File: src/rtl/bin_to_bcd_comp.sv
// Avalon-MM binary-to-BCD converter feeding the hex display's value register.
// Optional feature macro: BCD_SATURATE_EN (overflow shows all nines instead of value mod 10^DIGITS).
module bin_to_bcd_comp #(
    parameter int BIN_WIDTH = 27,
    parameter int DIGITS    = 8
) (
    input  logic                  clk,
    input  logic                  reset,
    input  logic                  address,
    input  logic                  write,
    input  logic [31:0]           writedata,
    input  logic                  read,
    output logic [31:0]           readdata,
    output logic                  out_write,
    output logic [4*DIGITS-1:0]   out_writedata
);

    localparam int SW = 4 * (DIGITS + 1);
    localparam int CW = $clog2(BIN_WIDTH + 1);

    typedef enum logic [1:0] {
        IDLE  = 2'd0,
        SHIFT = 2'd1,
        DONE  = 2'd2
    } state_e;

    state_e                 state_q, state_d;
    logic [BIN_WIDTH-1:0]   bin_q, bin_d;
    logic [SW-1:0]          scratch_q, scratch_d;
    logic [CW-1:0]          cnt_q, cnt_d;
    logic [BIN_WIDTH-1:0]   pend_q, pend_d;
    logic                   pend_vld_q, pend_vld_d;
    logic                   ovf_q, ovf_d;
    logic                   out_write_q, out_write_d;
    logic [4*DIGITS-1:0]    out_wd_q, out_wd_d;

    logic                   value_wr;
    logic                   ovf_clr;
    logic                   conv_ovf;
    logic                   load;
    logic [BIN_WIDTH-1:0]   load_val;
    logic [SW-1:0]          adj;
    logic [4*DIGITS-1:0]    result;
    logic                   busy;
    logic                   unused_wd;

    assign value_wr  = write && !address;
    assign ovf_clr   = write && address && writedata[2];
    assign conv_ovf  = (scratch_q[SW-1 -: 4] != 4'd0);
    assign unused_wd = ^writedata;

    always_ff @(posedge clk) begin
        if (reset) begin
            state_q     <= IDLE;
            bin_q       <= '0;
            scratch_q   <= '0;
            cnt_q       <= '0;
            pend_q      <= '0;
            pend_vld_q  <= 1'b0;
            ovf_q       <= 1'b0;
            out_write_q <= 1'b0;
            out_wd_q    <= '0;
        end else begin
            state_q     <= state_d;
            bin_q       <= bin_d;
            scratch_q   <= scratch_d;
            cnt_q       <= cnt_d;
            pend_q      <= pend_d;
            pend_vld_q  <= pend_vld_d;
            ovf_q       <= ovf_d;
            out_write_q <= out_write_d;
            out_wd_q    <= out_wd_d;
        end
    end

    // IDLE also drains pending so a write landing in DONE is picked up one cycle later.
    always_comb begin
        state_d = state_q;
        case (state_q)
            IDLE:    if (pend_vld_q || value_wr) state_d = SHIFT;
            SHIFT:   if (cnt_q == CW'(1)) state_d = DONE;
            DONE:    state_d = pend_vld_q ? SHIFT : IDLE;
            default: state_d = IDLE;
        endcase
    end

    // Double-dabble correction: any digit >= 5 gets +3 before the shift.
    always_comb begin
        adj = scratch_q;
        for (int k = 0; k < DIGITS + 1; k++) begin
            if (scratch_q[4*k +: 4] >= 4'd5) adj[4*k +: 4] = scratch_q[4*k +: 4] + 4'd3;
        end
    end

`ifdef BCD_SATURATE_EN
    assign result = conv_ovf ? {DIGITS{4'h9}} : scratch_q[4*DIGITS-1:0];
`else
    assign result = scratch_q[4*DIGITS-1:0];
`endif

    always_comb begin
        bin_d       = bin_q;
        scratch_d   = scratch_q;
        cnt_d       = cnt_q;
        pend_d      = pend_q;
        pend_vld_d  = pend_vld_q;
        ovf_d       = ovf_q;
        out_write_d = 1'b0;
        out_wd_d    = out_wd_q;
        load        = 1'b0;
        load_val    = writedata[BIN_WIDTH-1:0];

        if (ovf_clr) ovf_d = 1'b0;

        case (state_q)
            IDLE: begin
                if (pend_vld_q) begin
                    load       = 1'b1;
                    load_val   = pend_q;
                    pend_vld_d = 1'b0;
                    if (value_wr) begin
                        pend_d     = writedata[BIN_WIDTH-1:0];
                        pend_vld_d = 1'b1;
                    end
                end else if (value_wr) begin
                    load = 1'b1;
                end
            end
            SHIFT: begin
                {scratch_d, bin_d} = {adj, bin_q} << 1;
                cnt_d = cnt_q - CW'(1);
                if (value_wr) begin
                    pend_d     = writedata[BIN_WIDTH-1:0];
                    pend_vld_d = 1'b1;
                end
            end
            DONE: begin
                out_write_d = 1'b1;
                out_wd_d    = result;
                if (conv_ovf) ovf_d = 1'b1;
                if (pend_vld_q) begin
                    load       = 1'b1;
                    load_val   = pend_q;
                    pend_vld_d = 1'b0;
                end
                if (value_wr) begin
                    pend_d     = writedata[BIN_WIDTH-1:0];
                    pend_vld_d = 1'b1;
                end
            end
            default: ;
        endcase

        if (load) begin
            bin_d     = load_val;
            scratch_d = '0;
            cnt_d     = CW'(BIN_WIDTH);
        end
    end

    always_comb begin
        busy     = (state_q != IDLE);
        readdata = 32'd0;
        if (read) begin
            if (address) readdata = {29'd0, ovf_q, pend_vld_q, busy};
            else         readdata = 32'(out_wd_q);
        end
    end

    assign out_write     = out_write_q;
    assign out_writedata = out_wd_q;

endmodule

File: config.mk
export PLATFORM = ihp-sg13g2
export DESIGN_NAME = bin_to_bcd_comp
export DESIGN_NICKNAME = d
export VERILOG_FILES = /design/src/rtl/bin_to_bcd_comp.sv
export SDC_FILE = /design/constraint.sdc
export NUM_CORES = 1
export LEC_CHECK = 0
export BUFFER_PORTS_ARGS = -buffer_cell sg13g2_buf_1
export CORE_MARGIN = 20
export CORE_UTILIZATION = 28
export CTS_CLUSTER_DIAMETER = 150
export DETAILED_ROUTE_END_ITERATION = 8
export SYNTH_ARGS = -nofsm -noshare
export SYNTH_HDL_FRONTEND = slang
export SYNTH_SLANG_ARGS = --single-unit
File: constraint.sdc
create_clock -name clk -period 1.3 [get_ports clk]
set_input_delay 0.13 -clock clk [delete_from_list [all_inputs] [get_ports clk]]
set_output_delay 0.13 -clock clk [all_outputs]
set_load 0.01 [all_outputs]
==> results of run 1 <==
==> layout by cell type (no fill, tap or decap), drive strengths merged <==
cell type	count
a221oi	18
inv	25
a21oi	81
and3	2
nor2b	23
xnor2	9
and2	30
dlygate4sd3	27
a21o	1
dfrbpq	132
nand4	9
or3	1
or2	2
nand2	171
mux2	27
nand3b	2
nor3	21
tiehi	132
nand3	81
nor4	9
buf	253
nand2b	7
nor2	51
a22oi	1
o21ai	38
==> worst paths after layout <==
path         startpoint        end  slack, ps
max          pend_vld_q   bin_q[1]        120
max reg2reg  pend_vld_q   bin_q[1]        120
min reg2reg   pend_q[2]  pend_q[2]        290
min               write      ovf_q         70
==> metal layers <==
metal	share of wire, %	vias up	global-route usage (%)
Metal1	-	3413	-
Metal2	55	2655	12.45
Metal3	44	77	8.202
Metal4	1.2	0	0
Metal5	0	-	0
==> Yosys cell counts (11+ instances only) <==
master,n
nand2_1,171
dfrbpq_1,132
a21oi_1,81
nand3_1,81
nor2_1,51
buf_1,42
o21ai_1,38
and2_1,30
mux2_1,27
nor2b_1,22
inv_1,21
a221oi_1,18
buf_2,18
nor3_1,12
buf_4,11
==> flip-flops by register name, summed over array words and instances, names as in the netlist <==
register,flops
state_q,2
pend_q,27
out_write,1
pend_vld_q,1
cnt_q,5
ovf_q,1
out_writedata,32
bin_q,27
scratch_q,36
==> worst max-delay path, cell delays in order (launching register included) <==
cell and delay [ps]:
dfrbpq_1 170, buf_1 110, nand2b_1 70, buf_2 130, buf_1 200, mux2_1 210, nand3_1 50, nand3_1 100
==> power by group through the flow <==
stage / clock network (mW) / logic (mW) / registers (mW)
after floorplan: 0 / 0.532 / 5.78
after global placement: 0 / 0.615 / 5.82
after detailed placement: 0 / 0.627 / 5.82
after CTS: 5.26 / 0.680 / 5.78
after global routing: 5.47 / 0.768 / 5.79
final: 5.15 / 0.683 / 5.78
==> logic make-up (layout without fill, tap and decap cells) <==
logic type | count (synthesis) | in the layout | synth area share, %
muxes | 27 | 27 | 3.795
xor gates and xnor gates | 9 | 9 | 1.012
and+or+nand+nor | 409 | 409 | 26.58
other | 1 | 132 | 0.05622
DFF | 132 | 132 | 50.09
AOI/OAI and AO/OA | 139 | 139 | 10.57
buffers and inverters | 101 | 305 | 7.899
==> final cells by class <==
cell class	count	area share, %
flip-flops and latches	132	39.06
tie cells	132	5.787
clock buffers	49	9.086
inverters	21	0.6905
clock inverters	4	0.1315
repair buffers	231	12.49
multi-input cells	584	32.75
==> timing repair <==
item,4_1_cts,5_1_grt
setup endpoints to repair,0,9
gates resized for setup,0,3
hold endpoints to repair,27,0
hold buffers,27,0
==> through the flow <==
stage,setup slack [ps],total power [mW]
after floorplan,288.6,6.310
after global placement,76.53,6.433
after detailed placement,50.36,6.449
after CTS,68.97,11.72
after global routing,22.06,12.03
final,116.4,11.61
==> out/results.txt, run 1 <==
Tapcell Cnt: 0
HPWL Detailed: 18.48 mm
leakage power: 1892 nW
Synth area leader: dfrbpq_1
Avg Inst Size Synth: 15.78 um^2
drt pass-1 iters: 4
Core Box Area: 45420 um^2
final WL: 24.52 mm
gpl congestion: 0.5031
# rows: 56
Post-Syn Area: 12910 um^2
Finished Layout Cells: 1153
sequential cell area fraction in the yosys report: 50.09%
NetSw: 1.973 mW
CTS Buffer Depth: 3
Multi-input gate area: 5421 um^2
fill cell count: 2903
worst hold slack: 65.14 ps
CTS tree: done
Metal4 WL: 299 um
DIE HEIGHT: 254.7 um
CP Max Fanout: 7
vias per inst: 5.330
kind of critical path: flop to flop
clk root buf: buf_8
Vias: 6145
endpoint type of the worst setup path: flop
Int Power: 9.638 mW
gr usage total: 5.051%
worst-skew pair later-pin latency: 370 ps
post-CTS setup buffer count: 0
residual DRC count: 0
first-pass GRT wire length: 39.35 mm
antenna cells: 0
Max VDD drop: 8.753 mV
cells after synthesis: 818
fin crit period: 1184 ps
register share of total power: 49.8%
Clock Skews: 8.284 ps
unrepaired setup endpoints after global routing: no
pin count of the biggest net entering global routing: 17
crit path DAT: 1410 ps
gr ovfl total: 0
Net Sw Frac: 16.99%
synth warn: 1
Total Neg Setup Slack: 0 ps
crit path launch type: flop
Max Cap Viol: 0
Metal3 wire len: 10.76 mm
clock transition at the registers of the reported paths: 20 ps
top cells by area, synth: dfrbpq_1 50%, nand2_1 9.6%, a21oi_1 5.7%
HP Class: input port to flop
Worst slew margin: 83.48%
Die Width: 254.7 um
top_reg_cell synth: dfrbpq_1
WL/cell: 21.27 um
Placed Cells incl. Taps: 1073
Logic pwr share: 5.9%
status: finished with violations
Area Overhead vs Synth: 28.24%
Synth top area share: 50.09%
Yosys cell types: 30
design area: 16550 um^2
max-fanout violation count: 1
max-slew violations: 0
post-route ant nets: 0
final core utilization: 36.45%
Final Hold Viols: 0
Top Ports: 102
initial core utilization: 28.42%
actual slew at the worst max-slew pin: 414.2 ps
fraction of layout instances using a drive strength above 1: 7.719%
clock power share: 44.3%
failing checks: fanout limit
Port Buffers: 96
R2R cell count: 7
cts bufs inserted: 49
Synth Register Bits: 132
WL Metal2: 13.47 mm
# setup viols final: 0
period utilization: 91.04%
# clock sinks: 132
DRT iter0 DRCs: 331
fin nets: 1188
antenna violations before repair: 0
DP Area: 14580 um^2
Die Area: 64880 um^2
Hold Crit Depth: 4
maximum clock rate: 844.9 MHz
pwr dens: 701.5 nW/um^2
H-tree lvl count: 5
vias in the first global route: 6317
Required @ worst endpoint: 1530 ps
register area: 6467 um^2
(Power assumes the default switching activity.)
==> run 2: changes to the inputs <==
- GPL_ROUTABILITY_DRIVEN: default -> 0
- GPL_TIMING_DRIVEN: default -> 0
- clock period: 1.3 -> 1.1 ns (I/O delays scaled with it)
==> run 2 against run 1 <==
The run ends with fanout limit, setup timing unresolved. Non-clock buffer count up 63. Critical path type unchanged. Worst setup slack got worse by 270 ps. Clock skew increased by 4.2 ps. Design area increased by 16%. Worst hold slack worse by 23 ps. Register-to-register slack got worse by 270 ps. Count of clock-buffer cells in the layout is the same. Flip-flop and latch count unchanged. Die area is the same. Combinational power rose by 120%.
==> out/results.txt, run 2 (synthesis gave the netlist of run 1 again) <==
Area Overhead vs Synth: 49.18%
kind of critical path: flop to flop
Core Box Area: 45420 um^2
Die Area: 64880 um^2
worst setup margin: -158.1 ps
Max VDD drop: 41.12 mV
final WL: 31.64 mm
GRT busiest layer: Metal2
cts bufs inserted: 49
antenna cells: 0
Vias: 6738
vias in the first global route: 6862
HP Class: input port to flop
GR Util Metal3: 10.01%
DRT iter0 DRCs: 328
actual slew at the worst max-slew pin: 285.8 ps
most common cell after layout, fill and taps aside: buf_1
fin nets: 1251
fin crit period: 1258 ps
Total Neg Setup Slack: -7024 ps
Final Hold Viols: 0
crit path DAT: 1510 ps
crit-path most repeated cell: buf_8
gr usage total: 6.400%
Tapcell Cnt: 0
FF-to-FF Start: state_q[0]
Worst slew margin: 88.60%
final core utilization: 42.40%
# clock sinks: 132
# setup viols final: 91
clk root buf: buf_8
fill cell count: 2701
Most flops, register: scratch_q
period utilization: 114.4%
initial core utilization: 28.42%
Finished Layout Cells: 1216
CP Max Fanout: 8
Clock Skews: 12.49 ps
status: finished with violations
HPWL Detailed: 23.12 mm
endpoint type of the worst setup path: flop
H-tree lvl count: 5
Placed Cells incl. Taps: 1100
Metal2 Use GR: 16.11%
pwr dens: 751.8 nW/um^2
first-pass GRT wire length: 48.18 mm
Port Buffers: 94
Crit-path slowest cell: dfrbpq_2
Post-Place Setup Slack: -868.5 ps
WL/cell: 26.02 um
crit path launch type: flop
unrepaired setup endpoints after global routing: yes
fraction of layout instances using a drive strength above 1: 20.64%
DIE HEIGHT: 254.7 um
Max Cap Viol: 0
gr ovfl total: 0
antenna violations before repair: 0
Required @ worst endpoint: 1350 ps
CTS tree: done
commonest non-fill, non-tap cells in the layout: 161 x buf_1, 135 x nand2_1, 132 x tiehi
vias per inst: 5.541
hold path startpoint: address
leakage power: 1798 nW
crit path from: state_q[0]
max reg flops: 36
maximum clock rate: 794.8 MHz
Top Ports: 102
clock transition at the registers of the reported paths: 20 ps
CTS Buffer Depth: 3
Metal4 GRT Util: 0.1472%
# rows: 56
post-route ant nets: 0
worst-path cell chain: buf_8, buf_16, nand2b_1, buf_8, buf_1, buf_2, nor4_1, a221oi_1, nor2_2
pin count of the biggest net entering global routing: 17
residual DRC count: 0
Die Width: 254.7 um
failing checks: fanout limit, setup timing
worst-skew pair later-pin latency: 370 ps
max-fanout violation count: 1
max-slew violations: 0
CP max stage delay: 190 ps
drt pass-1 iters: 4
run 2: layout make-up:
class,count,area [um^2],share of cell area (%)
Sequential cell,132,6470,33.60
Multi-Input combinational cell,584,5777,30.00
Timing Repair Buffer,219,3215,16.69
Clock buffer,49,1504,7.810
Buffer,75,1198,6.218
Tie cell,132,958.0,4.975
Inverter,21,114.3,0.5936
Clock inverter,4,21.77,0.1131
run 2: critical path, delay by kind of cell, from the launching register on:
family	cells	cell delay (ps)
AO/OA/AOI/OAI	1	120
buffers and inverters	5	510
flip-flops	1	190
AND/OR/NAND/NOR	3	330
run 2: per-layer routing:
layer,share of wire [%],vias up,routed length [um]
Metal2,55,3032,17250
Metal3,43,159,13490
Metal1,-,3547,-
Metal4,2.9,0,906
Metal5,0,-,0
run 2: final timing paths:
kind,slack [ps],endpoint,cells past startpoint
min reg2reg,290,pend_q[11],2
min,40,ovf_q,4
max reg2reg,-160,scratch_q[17],9
max,-160,scratch_q[17],9
run 2: per-stage QoR:
stage	hold WS, ps	total power [mW]	cell area (um^2)
CTS	30.14	14.30	18400
floorplan	215.8	7.457	13860
detailed placement	289.8	7.770	14960
global placement	285.1	7.680	14540
global route	34.53	14.90	19260
finish	42.39	14.48	19260
run 2: power by group:
group / switching [mW] / internal, mW / total [mW]
Sequential: 0.0638 / 6.74 / 6.80
Clock: 1.83 / 4.32 / 6.14
Combinational: 0.707 / 0.827 / 1.53
Total: 2.60 / 11.9 / 14.5
run 2: what timing repair did:
action,CTS,global route
resized for setup,197,102
setup endpoints to repair,152,138
pin swaps,64,23
hold endpoints to repair,27,0
hold buffers,27,0
setup buffers,26,19
